## config.mk

```make
export PLATFORM = ihp-sg13g2
export DESIGN_NAME = bit_proc_core
export DESIGN_NICKNAME = d
export VERILOG_FILES = /design/src/rtl/bit_proc_core.sv
export SDC_FILE = /design/constraint.sdc
export NUM_CORES = 1
export LEC_CHECK = 0
export BUFFER_PORTS_ARGS = -buffer_cell sg13g2_buf_2
export CORE_UTILIZATION = 45
export CTS_CLUSTER_DIAMETER = 30
export DETAILED_ROUTE_END_ITERATION = 8
export PLACE_DENSITY = 0.72
export SETUP_SLACK_MARGIN = 0.15
export SYNTH_ARGS = -nofsm -noshare
export SYNTH_HDL_FRONTEND = slang
export SYNTH_SLANG_ARGS = --single-unit
```

## constraint.sdc

```tcl
create_clock -name clk -period 2.01 [get_ports clk]
set_clock_uncertainty 0.05 [all_clocks]
set_input_delay 0.3015 -clock clk [delete_from_list [all_inputs] [get_ports clk]]
set_output_delay 0.3015 -clock clk [all_outputs]
set_load 0.02 [all_outputs]
```

## src/rtl/bit_proc_core.sv

```systemverilog
// bit_proc_core
// -------------
// Tiny one-bit processor in the style of the MC14500. Each instruction is one
// 8-bit word read from a combinational program memory:
//   [7:4] opcode, [3] sel (1 = scratch bit, 0 = external input/output bit),
//   [2:0] bit index.
// The result register rr is the single accumulator bit. Every instruction
// takes a FETCH cycle and an EXEC cycle. A jump takes one extra cycle (TGT),
// in which the word after the JMP supplies the target address.
//
// Configuration macro: BIT_PROC_JUMP_EN
//   defined   -> opcode B (JMP) is a conditional jump through the TGT state
//   undefined -> opcode B is a NOP and no TGT logic is built
//
// Parameters:
//   PC_W     program counter / program address width (2..8)
//   RST_VEC  PC value loaded by reset
//
// Ports:
//   clk        rising-edge clock
//   rst        asynchronous active-high reset
//   prog_addr  program address (the PC register)
//   prog_data  instruction word from program memory, same-cycle valid
//   in_data    external input bits
//   out_data   registered output bits
//   out_wr     high during the EXEC cycle of a STO/STOC to an output bit
//   rr         current result register
//   halted     high while in the HALT state
module bit_proc_core #(
  parameter int              PC_W    = 4,
  parameter logic [PC_W-1:0] RST_VEC = '0
) (
  input  logic            clk,
  input  logic            rst,
  output logic [PC_W-1:0] prog_addr,
  input  logic [7:0]      prog_data,
  input  logic [7:0]      in_data,
  output logic [7:0]      out_data,
  output logic            out_wr,
  output logic            rr,
  output logic            halted
);

  localparam logic [PC_W-1:0] PC_ONE = {{(PC_W-1){1'b0}}, 1'b1};

  typedef enum logic [1:0] {
    FETCH = 2'd0,
    EXEC  = 2'd1,
`ifdef BIT_PROC_JUMP_EN
    TGT   = 2'd2,
`endif
    HALT  = 2'd3
  } state_t;

  state_t          state;
  logic [PC_W-1:0] pc;
  logic [7:0]      ir;
  logic            rr_q;
  logic [7:0]      scratch;
  logic [7:0]      out_q;

  logic [3:0]      opcode;
  logic            sel;
  logic [2:0]      idx;
  logic            src;
  logic            store_bit;
  logic [PC_W-1:0] pc_inc;

  // Decode of the held instruction word. The source bit comes either from
  // the scratch bits or from the external inputs.
  always_comb begin
    opcode    = ir[7:4];
    sel       = ir[3];
    idx       = ir[2:0];
    src       = sel ? scratch[idx] : in_data[idx];
    // STO (8) stores rr, STOC (9) stores its complement
    store_bit = opcode[0] ? ~rr_q : rr_q;
    // natural wrap from 2^PC_W-1 back to 0
    pc_inc    = pc + PC_ONE;
  end

  // Main FSM. Every architectural register is written only here, so an
  // asynchronous reset in any state drops the instruction in flight cleanly.
  always_ff @(posedge clk or posedge rst) begin
    if (rst) begin
      state   <= FETCH;
      pc      <= RST_VEC;
      ir      <= 8'h00;
      rr_q    <= 1'b0;
      scratch <= 8'h00;
      out_q   <= 8'h00;
    end else begin
      case (state)
        FETCH: begin
          ir    <= prog_data;
          pc    <= pc_inc;
          state <= EXEC;
        end
        EXEC: begin
          state <= FETCH;
          case (opcode)
            4'h1: rr_q <= src;
            4'h2: rr_q <= ~src;
            4'h3: rr_q <= rr_q & src;
            4'h4: rr_q <= rr_q & ~src;
            4'h5: rr_q <= rr_q | src;
            4'h6: rr_q <= rr_q | ~src;
            4'h7: rr_q <= rr_q ^ src;
            4'h8, 4'h9: begin
              if (sel) scratch[idx] <= store_bit;
              else     out_q[idx]   <= store_bit;
            end
            // PC already points past SKZ, so one more step skips a word
            4'hA: if (!rr_q) pc <= pc_inc;
`ifdef BIT_PROC_JUMP_EN
            4'hB: state <= TGT;
`endif
            4'hC: state <= HALT;
            default: ;
          endcase
        end
`ifdef BIT_PROC_JUMP_EN
        // prog_data is the word after the JMP; only its low PC_W bits matter
        TGT: begin
          pc    <= rr_q ? prog_data[PC_W-1:0] : pc_inc;
          state <= FETCH;
        end
`endif
        HALT: state <= HALT;
        default: state <= FETCH;
      endcase
    end
  end

  // out_wr is decoded from registered state so it spans exactly the EXEC
  // cycle whose closing edge updates out_data.
  always_comb begin
    prog_addr = pc;
    out_data  = out_q;
    rr        = rr_q;
    halted    = (state == HALT);
    out_wr    = (state == EXEC) && (opcode[3:1] == 3'b100) && !sel;
  end

endmodule

```

==> flow_results.xml, run 1 <==
<?xml version="1.0" encoding="UTF-8"?>
<metrics>
  <group name="yosys">
    <metric name="yosysTopAreaCell" unit="">sg13g2_dfrbpq_1</metric>
    <metric name="netlist.area_leader.share" unit="%">52.71</metric>
    <metric name="synth.net_count" unit="">168</metric>
    <metric name="synth_area_per_cell" unit="sq um">19.21</metric>
    <metric name="ys_warnings" unit="">1</metric>
    <metric name="synthDistinctLibCells" unit="">27</metric>
    <metric name="post_synth_most_frequent_cells" unit="">31 x sg13g2_dfrbpq_1, 22 x sg13g2_mux2_1, 19 x sg13g2_nand2_1</metric>
    <metric name="ys_seq_elements" unit="">31</metric>
    <metric name="post_synth_main_area_contributors" unit="">sg13g2_dfrbpq_1 53%, sg13g2_mux2_1 14%, sg13g2_nand2_1 4.8%, sg13g2_nand3_1 2.5%, sg13g2_a21oi_1 2.2%</metric>
    <metric name="synth.most_common_cell" unit="">sg13g2_dfrbpq_1</metric>
    <metric name="synth-seq-area-share" unit="%">52.71</metric>
    <metric name="syn-instance-count" unit="">150</metric>
    <metric name="ys_dominant_reg_cell" unit="">sg13g2_dfrbpq_1</metric>
    <metric name="cell_area_after_synthesis" unit="sq um">2881</metric>
  </group>
  <group name="route">
    <metric name="routed-via-count" unit="">1211</metric>
    <metric name="dr.pass1.iters" unit="">4</metric>
    <metric name="totalWireLength" unit="um">4707</metric>
    <metric name="drt_iter0_drcs" unit="">153</metric>
    <metric name="routedWlPerCell" unit="um">23.77</metric>
    <metric name="wl_metal3" unit="um">2230</metric>
    <metric name="routed_via_density" unit="">6.116</metric>
    <metric name="detail_route.wirelength.metal2" unit="um">2360</metric>
    <metric name="metal4WireLength" unit="um">116</metric>
    <metric name="route.detailed.drc" unit="">0</metric>
    <metric name="antenna_left" unit="">0</metric>
  </group>
  <group name="finish">
    <metric name="post-route-cell-area" unit="sq um">3319</metric>
    <metric name="n_fill_cell" unit="">321</metric>
    <metric name="flow.area_growth_from_synthesis" unit="%">15.18</metric>
    <metric name="regArea" unit="sq um">1519</metric>
    <metric name="final_net_count" unit="">217</metric>
    <metric name="multi_input_area" unit="sq um">1261</metric>
    <metric name="postLayoutCoreUtil" unit="%">55.09</metric>
    <metric name="n_antenna_cell" unit="">0</metric>
    <metric name="drive_above_1_share" unit="%">26.26</metric>
  </group>
  <group name="pwr">
    <metric name="power.ir.vdd_worst" unit="V">0.002942</metric>
    <metric name="pwr-share-comb" unit="%">32.8</metric>
    <metric name="p_sw" unit="W">0.0007285</metric>
    <metric name="power.density" unit="nW/um^2">757.0</metric>
    <metric name="p_leak" unit="nW">188.3</metric>
    <metric name="power_switching_share" unit="%">29.00</metric>
    <metric name="p_int" unit="W">0.001784</metric>
    <metric name="power_frac_clock" unit="%">12.1</metric>
    <metric name="power_frac_seq" unit="%">55.1</metric>
    <metric name="report.power.total" unit="W">0.002512</metric>
  </group>
  <group name="setup_path">
    <metric name="criticalPathCategory" unit="">reg2out</metric>
    <metric name="critPathSlowestCell" unit="">sg13g2_dfrbpq_1</metric>
    <metric name="cp_data_required_time" unit="ps">1660</metric>
    <metric name="path_max_fanout" unit="">5</metric>
    <metric name="timing.critical_path.to_type" unit="">output pin</metric>
    <metric name="worstPathArrival" unit="ps">1050</metric>
    <metric name="crit_path_start_kind" unit="">flop</metric>
    <metric name="crit_path_max_incr_delay" unit="ps">220</metric>
    <metric name="cp_top_family" unit="">simple AND/OR/NAND/NOR gates</metric>
    <metric name="critPathBufInv" unit="">1</metric>
    <metric name="worstPathCellList" unit="">nor2b_2 &gt; nand3_1 &gt; nor2_2 &gt; buf_2</metric>
  </group>
  <group name="placed_design">
    <metric name="gpl.final_weighted_congestion" unit="">0.5747</metric>
    <metric name="place.port_buffers" unit="">32</metric>
    <metric name="place_area" unit="sq um">3182</metric>
    <metric name="hpwlAfterDp" unit="um">3615</metric>
  </group>
  <group name="hold_path">
    <metric name="holdCritPathClass" unit="">in2reg</metric>
  </group>
  <group name="grt">
    <metric name="grt_busiest_layer" unit="">Metal2</metric>
    <metric name="globalRoutemetal4Util" unit="%">0</metric>
    <metric name="maximum_number_of_pins_on_one_net_before_global_route_repair" unit="">9</metric>
    <metric name="metal3_global_route_usage" unit="%">8.886</metric>
    <metric name="globalRouteOverflowTotal" unit="">0</metric>
    <metric name="wire_length_of_the_first_global_routing_pass" unit="um">7704</metric>
    <metric name="antenna_found_initial" unit="">0</metric>
    <metric name="first_global_vias" unit="">1291</metric>
    <metric name="track_usage" unit="%">5.469</metric>
    <metric name="groute.layer.metal2.usage" unit="%">13.52</metric>
  </group>
  <group name="clock_network">
    <metric name="cts_inserted_buffers" unit="">9</metric>
    <metric name="cts-hold-fix-buffers" unit="">0</metric>
    <metric name="cts_setup_buffers" unit="">0</metric>
    <metric name="cts_root_buffer" unit="">sg13g2_buf_4</metric>
    <metric name="clk-insertion-delay-late" unit="ps">220</metric>
    <metric name="htree_levels" unit="">3</metric>
    <metric name="cts.sinks" unit="">31</metric>
    <metric name="tritoncts_clock_tree" unit="">done</metric>
    <metric name="clkTransAtPathRegs" unit="ps">40</metric>
    <metric name="clock_tree.buffer_depth" unit="">2</metric>
    <metric name="cts.repair.resized" unit="">0</metric>
  </group>
  <group name="timing">
    <metric name="rsz_0062_raised_after_global_routing" unit="">no</metric>
    <metric name="post-route-period-util" unit="%">69.60</metric>
    <metric name="fanout_violations" unit="">0</metric>
    <metric name="timing_hold_violations_final" unit="">0</metric>
    <metric name="final.hold.worst_slack" unit="ps">196.1</metric>
    <metric name="worst-slew-pin-transition" unit="ps">279.9</metric>
    <metric name="finalSetupTns" unit="ps">0</metric>
    <metric name="headroom_to_the_max_slew_limit" unit="%">88.84</metric>
    <metric name="max_freq" unit="MHz">714.8</metric>
    <metric name="report.final.slew_viol_count" unit="">0</metric>
    <metric name="min_period" unit="ps">1399</metric>
    <metric name="finish_stage_setup_viols" unit="">0</metric>
  </group>
  <group name="floorplanning">
    <metric name="design.die.area" unit="sq um">13230</metric>
    <metric name="floorplan.initialDensity" unit="%">47.83</metric>
    <metric name="fp.coreArea" unit="sq um">6024</metric>
    <metric name="io_pins" unit="">33</metric>
    <metric name="n_tap_cell" unit="">0</metric>
    <metric name="die_width" unit="um">115.0</metric>
    <metric name="row_count" unit="">20</metric>
    <metric name="die_h" unit="um">115.0</metric>
  </group>
  <group name="run">
    <metric name="drv.max_cap_violation_count" unit="">0</metric>
  </group>
  <group name="outcome">
    <metric name="outcome" unit="">finished clean</metric>
  </group>
</metrics>
==> cells by family (layout without fill, tap and decap cells) <==
kind of cell	Yosys count	in the layout	synth area share [%]
muxes	23	23	15.18
xor gates and xnor gates	5	5	2.519
buffers and inverters	11	59	3.527
AOI/OAI and AO/OA	18	18	6.168
DFF	31	31	52.71
and+or+nand+nor	62	62	19.90
==> worst register-to-register path, delay by kind of cell (launching register included) <==
kind,cells,stage delay [ps]
AOI/OAI and AO/OA,2,200
buffers and inverters,2,230
DFF,1,240
muxes,3,490
==> sequential cells by signal, indices dropped and copies added (netlist names) <==
name,count
scratch,8
out_data,8
rr,1
ir,8
prog_addr,4
state,2
==> final timing paths <==
kind                       slack [ps]            to  cells past startpoint    startpoint
min in group asynchronous         310   out_data[7]                      2           rst
setup / recovery                  610        out_wr                      4      state[0]
hold reg to reg                   230  prog_addr[3]                      1  prog_addr[3]
max in group asynchronous        1040         ir[1]                      4           rst
setup reg to reg                  690            rr                      7         ir[0]
hold / removal                    200         ir[0]                      3  prog_data[0]
==> routing by layer <==
layer	vias to the layer above	part of all wire (%)
Metal1	638	-
Metal2	554	50
Metal3	19	47
Metal4	0	2.5
Metal5	-	0
==> power by group through the flow <==
stage	Sequential (W)	Combinational [W]	Clock [W]
after floorplan	0.00141	0.000594	0
after detailed placement	0.00140	0.000819	0
final	0.00139	0.000823	0.000304
after global placement	0.00138	0.000807	0
after CTS	0.00139	0.000827	0.000313
after global routing	0.00141	0.000907	0.000340
==> cells in the final DEF, fill, tap and decap left out <==
cell type and n:
sg13g2_xnor2_1 2, sg13g2_a221oi_1 1, sg13g2_nand3_1 8, sg13g2_nor3_2 2, sg13g2_nor2_2 5, sg13g2_nor4_1 1, sg13g2_nand4_1 3, sg13g2_a22oi_1 3
sg13g2_and2_1 6, sg13g2_nor3_1 2, sg13g2_nand2b_1 3, sg13g2_buf_4 9, sg13g2_mux4_1 1, sg13g2_nor2_1 4, sg13g2_nor2b_2 3, sg13g2_buf_1 10
sg13g2_inv_1 7, sg13g2_a21oi_1 7, sg13g2_inv_2 1, sg13g2_nor2b_1 3, sg13g2_o21ai_1 6, sg13g2_nand2_1 19, sg13g2_dfrbpq_1 31, sg13g2_buf_2 32
sg13g2_mux2_1 22, sg13g2_a21o_1 1, sg13g2_nand3b_1 3, sg13g2_xor2_1 3
==> layout make-up <==
type                    instances  area share [%]
clock buffers                   9           3.937
repair buffers                 42           10.93
inverters                       7           1.203
multi-input cells             108           38.00
flip-flops and latches         31           45.76
clock inverters                 1          0.1640
==> per-stage QoR <==
stage	setup slack, ps	instances
global placement	737.7	188
floorplan	879.6	150
detailed placement	713.8	188
finish	611.0	198
global route	519.3	198
CTS	599.3	198
No activity file was read; power rests on OpenSTA's default activity.
==> inputs of run 2 (changes only) <==
- clock period: 2.01 -> 1.3 ns (I/O delays scaled with it)
==> run 2 against run 1 <==
  * Flip-flop and latch count is the same
  * Global-route usage grew 0.22 points
  * Critical endpoint is now rr
  * Die area unchanged
  * Sequential share of layout area fell by 2.9 points
  * Utilization increased by 4.1 points
==> flow_results.xml, run 2 (synthesis gave the netlist of run 1 again) <==
<?xml version="1.0" encoding="UTF-8"?>
<metrics>
  <group name="hold_path">
    <metric name="worst_hold_startpoint" unit="">prog_data[7]</metric>
    <metric name="holdCritPathClass" unit="">in2reg</metric>
  </group>
  <group name="timing">
    <metric name="rsz_0062_raised_after_global_routing" unit="">yes</metric>
    <metric name="headroom_to_the_max_slew_limit" unit="%">90.75</metric>
    <metric name="finalSetupTns" unit="ps">0</metric>
    <metric name="post-route-period-util" unit="%">87.93</metric>
    <metric name="max_freq" unit="MHz">874.8</metric>
    <metric name="timing_hold_violations_final" unit="">0</metric>
    <metric name="fanout_violations" unit="">0</metric>
    <metric name="finish_stage_setup_viols" unit="">0</metric>
    <metric name="worst-slew-pin-transition" unit="ps">231.9</metric>
    <metric name="report.final.slew_viol_count" unit="">0</metric>
    <metric name="min_period" unit="ps">1143</metric>
  </group>
  <group name="clock_network">
    <metric name="clk-insertion-delay-late" unit="ps">220</metric>
    <metric name="cts_root_buffer" unit="">sg13g2_buf_4</metric>
    <metric name="cts_inserted_buffers" unit="">9</metric>
    <metric name="tritoncts_clock_tree" unit="">done</metric>
    <metric name="clkTransAtPathRegs" unit="ps">40</metric>
    <metric name="cts-hold-fix-buffers" unit="">0</metric>
    <metric name="htree_levels" unit="">3</metric>
    <metric name="cts.sinks" unit="">31</metric>
    <metric name="clock_tree.buffer_depth" unit="">2</metric>
  </group>
  <group name="floorplanning">
    <metric name="design.die.area" unit="sq um">13230</metric>
    <metric name="floorplan.initialDensity" unit="%">47.83</metric>
    <metric name="row_count" unit="">20</metric>
    <metric name="die_width" unit="um">115.0</metric>
    <metric name="io_pins" unit="">33</metric>
    <metric name="die_h" unit="um">115.0</metric>
    <metric name="n_tap_cell" unit="">0</metric>
    <metric name="fp.coreArea" unit="sq um">6024</metric>
  </group>
  <group name="finish">
    <metric name="most-common-layout-cells" unit="">32 x sg13g2_buf_2, 26 x sg13g2_dfrbpq_1, 25 x sg13g2_buf_1, 22 x sg13g2_mux2_1, 19 x sg13g2_nand2_1</metric>
    <metric name="n_fill_cell" unit="">323</metric>
    <metric name="drive_above_1_share" unit="%">30.28</metric>
    <metric name="postLayoutCoreUtil" unit="%">59.16</metric>
    <metric name="final_net_count" unit="">237</metric>
    <metric name="flow.area_growth_from_synthesis" unit="%">23.68</metric>
    <metric name="n_antenna_cell" unit="">0</metric>
    <metric name="post-route-cell-area" unit="sq um">3563</metric>
    <metric name="layout.cells.most_common" unit="">sg13g2_buf_2</metric>
  </group>
  <group name="grt">
    <metric name="antenna_found_initial" unit="">0</metric>
    <metric name="globalRouteOverflowTotal" unit="">0</metric>
    <metric name="first_global_vias" unit="">1333</metric>
    <metric name="maximum_number_of_pins_on_one_net_before_global_route_repair" unit="">9</metric>
    <metric name="wire_length_of_the_first_global_routing_pass" unit="um">7941</metric>
    <metric name="track_usage" unit="%">5.692</metric>
  </group>
  <group name="setup_path">
    <metric name="cp_data_required_time" unit="ps">1360</metric>
    <metric name="criticalPathCategory" unit="">reg2reg</metric>
    <metric name="path_max_fanout" unit="">8</metric>
    <metric name="worst-r2r-cell-count" unit="">6</metric>
    <metric name="timing.critical_path.to_type" unit="">flop</metric>
    <metric name="critPathLaunch" unit="">ir[2]</metric>
    <metric name="crit_path_start_kind" unit="">flop</metric>
    <metric name="r2r-start" unit="">ir[2]</metric>
    <metric name="reg2reg_to" unit="">rr</metric>
    <metric name="cp-endpoint" unit="">rr</metric>
    <metric name="worstPathArrival" unit="ps">1200</metric>
    <metric name="setup.reg_to_reg.worst_slack" unit="ps">160</metric>
  </group>
  <group name="pwr">
    <metric name="pwr-share-comb" unit="%">36.7</metric>
    <metric name="power_switching_share" unit="%">29.09</metric>
    <metric name="power.ir.vdd_worst" unit="V">0.03417</metric>
    <metric name="p_sw" unit="W">0.001201</metric>
    <metric name="p_leak" unit="nW">176.3</metric>
    <metric name="p_int" unit="W">0.002928</metric>
    <metric name="power_frac_seq" unit="%">51.9</metric>
    <metric name="power.density" unit="nW/um^2">1159</metric>
    <metric name="power_frac_clock" unit="%">11.4</metric>
  </group>
  <group name="placed_design">
    <metric name="hpwlAfterDp" unit="um">3786</metric>
    <metric name="place_area" unit="sq um">3273</metric>
    <metric name="gpl.final_weighted_congestion" unit="">0.5418</metric>
    <metric name="place.port_buffers" unit="">32</metric>
  </group>
  <group name="outcome">
    <metric name="outcome" unit="">finished clean</metric>
  </group>
  <group name="route">
    <metric name="routed_via_density" unit="">6.037</metric>
    <metric name="route.detailed.drc" unit="">0</metric>
    <metric name="routed-via-count" unit="">1316</metric>
    <metric name="antenna_left" unit="">0</metric>
    <metric name="totalWireLength" unit="um">5176</metric>
    <metric name="dr.pass1.iters" unit="">4</metric>
    <metric name="drt_iter0_drcs" unit="">101</metric>
    <metric name="routedWlPerCell" unit="um">23.74</metric>
  </group>
  <group name="run">
    <metric name="drv.max_cap_violation_count" unit="">0</metric>
  </group>
</metrics>
run 2: changes by cell type in the layout (fill, tap and decap cells not counted):
cell and delta:
sg13g2_and2_1 -2, sg13g2_and2_2 +2, sg13g2_buf_1 +15, sg13g2_buf_8 +5, sg13g2_dfrbpq_1 -5, sg13g2_dfrbpq_2 +5
sg13g2_inv_1 -1, sg13g2_inv_2 +1, sg13g2_nor2b_1 -1, sg13g2_nor2b_2 +1
run 2: worst max-delay path, stage by stage, from the launching register on:
cell and delay, ps:
sg13g2_dfrbpq_2 240, sg13g2_and2_2 150, sg13g2_a221oi_1 80, sg13g2_a21o_1 130
sg13g2_a22oi_1 100, sg13g2_mux2_1 180, sg13g2_mux2_1 110
run 2: power groups by stage:
stage               registers [W]  logic, W  clock network [W]
floorplan                 0.00218  0.000918                  0
global placement          0.00212   0.00131                  0
detailed placement        0.00214   0.00134                  0
CTS                       0.00213   0.00138           0.000485
global route              0.00219   0.00165           0.000533
finish                    0.00214   0.00151           0.000472
run 2: what timing repair did:
action                     in CTS  in global routing
resized for setup               5                 10
cloned                          0                  0
setup buffers                   4                  8
setup endpoints to repair       2                 20
pin swaps                       1                  3
run 2: worst min-delay path by stage:
stage,endpoint,slack [ps],depth (start not counted)
after floorplan,scratch[2],220,2
after global placement,prog_addr[3],220,1
after detailed placement,prog_addr[3],230,1
after CTS,ir[7],70,3
after global routing,ir[7],60,3
final,ir[7],80,3
run 2: stage by stage:
step / std cells / setup WS (ps) / hold slack, ps / total power (W)
6_report: 218 / 156.9 / 81.05 / 0.004129
5_1_grt: 218 / 83.15 / 64.57 / 0.004373
4_1_cts: 210 / 116.6 / 72.58 / 0.003994
3_5_place_dp: 196 / 76.15 / 225.1 / 0.003481
3_3_place_gp: 196 / 130.0 / 219.7 / 0.003424
2_1_floorplan: 150 / 198.8 / 219.5 / 0.003095
run 2: layout make-up:
cell class / instances / area, sq um / share of cell area [%]
sequential: 31 / 1528 / 42.87
timing repair buffer: 62 / 589.7 / 16.55
multi-input combinational: 108 / 1268 / 35.59
inverter: 7 / 41.73 / 1.171
clock inverter: 1 / 5.443 / 0.1527
clock buffer: 9 / 130.6 / 3.666
run 2: routing by layer:
layer	global-route usage, %	up-vias	routed length [um]
Metal5	0	-	0
Metal4	0	0	116
Metal3	9.308	24	2306
Metal2	14.00	602	2754
Metal1	-	690	-
==> inputs of run 3 (changes only) <==
- ABC_CLOCK_PERIOD_IN_PS: unset -> 1300
- CELL_PAD_IN_SITES_DETAIL_PLACEMENT: unset -> 1
- CELL_PAD_IN_SITES_GLOBAL_PLACEMENT: unset -> 2
- CORE_UTILIZATION: 45 -> 38
- PLACE_DENSITY: 0.72 -> 0.85
- SETUP_SLACK_MARGIN: 0.15 -> 0.3
==> run 3 against run 2 <==
  * Die area up 13%
  * Final cell count up 6.0%
  * Maximum frequency down 4.3%
  * Clock power up 8.5%
  * Register-to-register slack worse by 50 ps
  * Combinational power up 21%
  * Wire length up 25%
  * Critical endpoint unchanged
  * Largest cell class unchanged
==> flow_results.xml, run 3 (synthesis gave the netlist of run 1 again) <==
<?xml version="1.0" encoding="UTF-8"?>
<metrics>
  <group name="outcome">
    <metric name="outcome" unit="">finished clean</metric>
  </group>
  <group name="floorplanning">
    <metric name="floorplan.initialDensity" unit="%">40.10</metric>
    <metric name="fp.coreArea" unit="sq um">7185</metric>
    <metric name="n_tap_cell" unit="">0</metric>
    <metric name="io_pins" unit="">33</metric>
    <metric name="die_h" unit="um">122.1</metric>
    <metric name="row_count" unit="">22</metric>
    <metric name="design.die.area" unit="sq um">14900</metric>
    <metric name="die_width" unit="um">122.1</metric>
  </group>
  <group name="setup_path">
    <metric name="cp_num_cells" unit="">7</metric>
    <metric name="worst-r2r-cell-count" unit="">7</metric>
    <metric name="criticalPathCategory" unit="">reg2reg</metric>
    <metric name="worstPathCellList" unit="">buf_8 &gt; inv_8 &gt; a21oi_2 &gt; mux4_1 &gt; a22oi_1 &gt; mux2_1 &gt; mux2_1</metric>
    <metric name="worstPathArrival" unit="ps">1250</metric>
    <metric name="crit_path_max_incr_delay" unit="ps">230</metric>
    <metric name="timing.critical_path.to_type" unit="">flop</metric>
    <metric name="path_max_fanout" unit="">6</metric>
    <metric name="crit_path_top_cell_by_count" unit="">sg13g2_mux2_1</metric>
    <metric name="critPathSlowestCell" unit="">sg13g2_mux4_1</metric>
    <metric name="cp_top_family" unit="">multiplexers</metric>
    <metric name="cp_data_required_time" unit="ps">1350</metric>
    <metric name="crit_path_start_kind" unit="">flop</metric>
    <metric name="critPathBufInv" unit="">2</metric>
  </group>
  <group name="pwr">
    <metric name="p_sw" unit="W">0.001381</metric>
    <metric name="pwr-share-comb" unit="%">40.6</metric>
    <metric name="power_frac_clock" unit="%">11.4</metric>
    <metric name="p_int" unit="W">0.003104</metric>
    <metric name="power.ir.vdd_worst" unit="V">0.009823</metric>
    <metric name="power_frac_seq" unit="%">47.9</metric>
    <metric name="p_leak" unit="nW">214.7</metric>
    <metric name="power.density" unit="nW/um^2">1186</metric>
    <metric name="report.power.total" unit="W">0.004486</metric>
    <metric name="power_switching_share" unit="%">30.79</metric>
  </group>
  <group name="clock_network">
    <metric name="cts_inserted_buffers" unit="">9</metric>
    <metric name="clk-insertion-delay-late" unit="ps">220</metric>
    <metric name="clock_tree.buffer_depth" unit="">2</metric>
    <metric name="htree_levels" unit="">3</metric>
    <metric name="cts_root_buffer" unit="">sg13g2_buf_4</metric>
    <metric name="cts.sinks" unit="">31</metric>
    <metric name="clkTransAtPathRegs" unit="ps">40</metric>
    <metric name="tritoncts_clock_tree" unit="">done</metric>
  </group>
  <group name="route">
    <metric name="route.detailed.drc" unit="">0</metric>
    <metric name="routed_via_density" unit="">5.926</metric>
    <metric name="routedWlPerCell" unit="um">28.11</metric>
    <metric name="routed-via-count" unit="">1369</metric>
    <metric name="drt_iter0_drcs" unit="">115</metric>
    <metric name="dr.pass1.iters" unit="">4</metric>
    <metric name="totalWireLength" unit="um">6494</metric>
    <metric name="antenna_left" unit="">0</metric>
  </group>
  <group name="grt">
    <metric name="track_usage" unit="%">5.930</metric>
    <metric name="maximum_number_of_pins_on_one_net_before_global_route_repair" unit="">9</metric>
    <metric name="globalRouteOverflowTotal" unit="">0</metric>
    <metric name="wire_length_of_the_first_global_routing_pass" unit="um">9352</metric>
    <metric name="antenna_found_initial" unit="">0</metric>
    <metric name="first_global_vias" unit="">1428</metric>
  </group>
  <group name="timing">
    <metric name="min_period" unit="ps">1194</metric>
    <metric name="timing_hold_violations_final" unit="">0</metric>
    <metric name="post-route-period-util" unit="%">91.84</metric>
    <metric name="worst-slew-pin-transition" unit="ps">309.9</metric>
    <metric name="finish_stage_setup_viols" unit="">0</metric>
    <metric name="headroom_to_the_max_slew_limit" unit="%">87.64</metric>
    <metric name="fanout_violations" unit="">0</metric>
    <metric name="report.final.slew_viol_count" unit="">0</metric>
    <metric name="setup_ws" unit="ps">106.0</metric>
    <metric name="rsz_0062_raised_after_global_routing" unit="">yes</metric>
    <metric name="max_freq" unit="MHz">837.5</metric>
    <metric name="finalSetupTns" unit="ps">0</metric>
  </group>
  <group name="finish">
    <metric name="drive_above_1_share" unit="%">41.13</metric>
    <metric name="flow.area_growth_from_synthesis" unit="%">31.30</metric>
    <metric name="most-common-layout-cells" unit="">38 x sg13g2_buf_2, 31 x sg13g2_buf_1, 22 x sg13g2_mux2_1, 21 x sg13g2_dfrbpq_1, 11 x sg13g2_nand2_2</metric>
    <metric name="layout.cells.most_common" unit="">sg13g2_buf_2</metric>
    <metric name="final_net_count" unit="">247</metric>
    <metric name="postLayoutCoreUtil" unit="%">52.65</metric>
    <metric name="n_antenna_cell" unit="">0</metric>
  </group>
  <group name="placed_design">
    <metric name="setup_ws_pre_cts" unit="ps">76.22</metric>
    <metric name="gpl.final_weighted_congestion" unit="">0.5205</metric>
    <metric name="hpwlAfterDp" unit="um">4564</metric>
    <metric name="place.port_buffers" unit="">32</metric>
  </group>
  <group name="hold_path">
    <metric name="holdCritPathClass" unit="">in2reg</metric>
    <metric name="hold-path-cell-count" unit="">3</metric>
  </group>
  <group name="run">
    <metric name="drv.max_cap_violation_count" unit="">0</metric>
  </group>
</metrics>
==> run 3: timing repair <==
action / 4_1_cts / 5_1_grt
hold buffers: 0 / 0
endpoints found under the setup margin: 21 / 27
pin swaps: 8 / 13
setup buffers: 7 / 15
resized for setup: 17 / 24
==> run 3: routing by layer <==
metal	vias to the layer above	wire length (um)	GRT usage, %
Metal5	-	0	0
Metal2	641	3784	15.71
Metal1	704	-	-
Metal4	0	145	0.1600
Metal3	24	2564	8.694
==> run 3: area by class of cell <==
class / instances / area [sq um]
Clock inverter: 1 / 5.443
Timing Repair Buffer: 72 / 689.5
Sequential cell: 31 / 1537
Clock buffer: 12 / 152.4
Fill cell: 474 / 3402
Inverter: 7 / 50.80
Multi-Input combinational cell: 108 / 1348
==> run 3: through the flow <==
stage / hold WS [ps] / cells / instance area (sq um)
after global placement: 221.7 / 196 / 3277
final: 87.51 / 231 / 3783
after global routing: 76.73 / 231 / 3783
after detailed placement: 223.7 / 196 / 3277
after floorplan: 219.5 / 150 / 2898
after CTS: 77.58 / 216 / 3565
==> run 3: power by group through the flow <==
stage / clock network [W] / logic, W / registers (W)
2_1_floorplan: 0 / 0.000928 / 0.00220
3_3_place_gp: 0 / 0.00140 / 0.00212
3_5_place_dp: 0 / 0.00146 / 0.00214
4_1_cts: 0.000523 / 0.00157 / 0.00213
5_1_grt: 0.000559 / 0.00199 / 0.00219
6_report: 0.000512 / 0.00182 / 0.00215
==> run 3: path summary, 6_finish.rpt <==
| kind | from | endpoint | slack, ps |
|---|---|---|---|
| setup / recovery | ir[0] | rr | 110 |
| hold / removal | prog_data[5] | ir[5] | 90 |
| setup reg to reg | ir[0] | rr | 110 |
| hold reg to reg | prog_addr[3] | prog_addr[3] | 230 |
| max in group asynchronous | rst | out_data[3] | 600 |
| min in group asynchronous | rst | ir[4] | 260 |
==> run 3: worst reg2reg max path, stage delays in order (launching register included) <==
cell and delay (ps):
sg13g2_dfrbpq_2 220, sg13g2_buf_8 90, sg13g2_inv_8 30, sg13g2_a21oi_2 50, sg13g2_mux4_1 230, sg13g2_a22oi_1 110, sg13g2_mux2_1 180, sg13g2_mux2_1 110
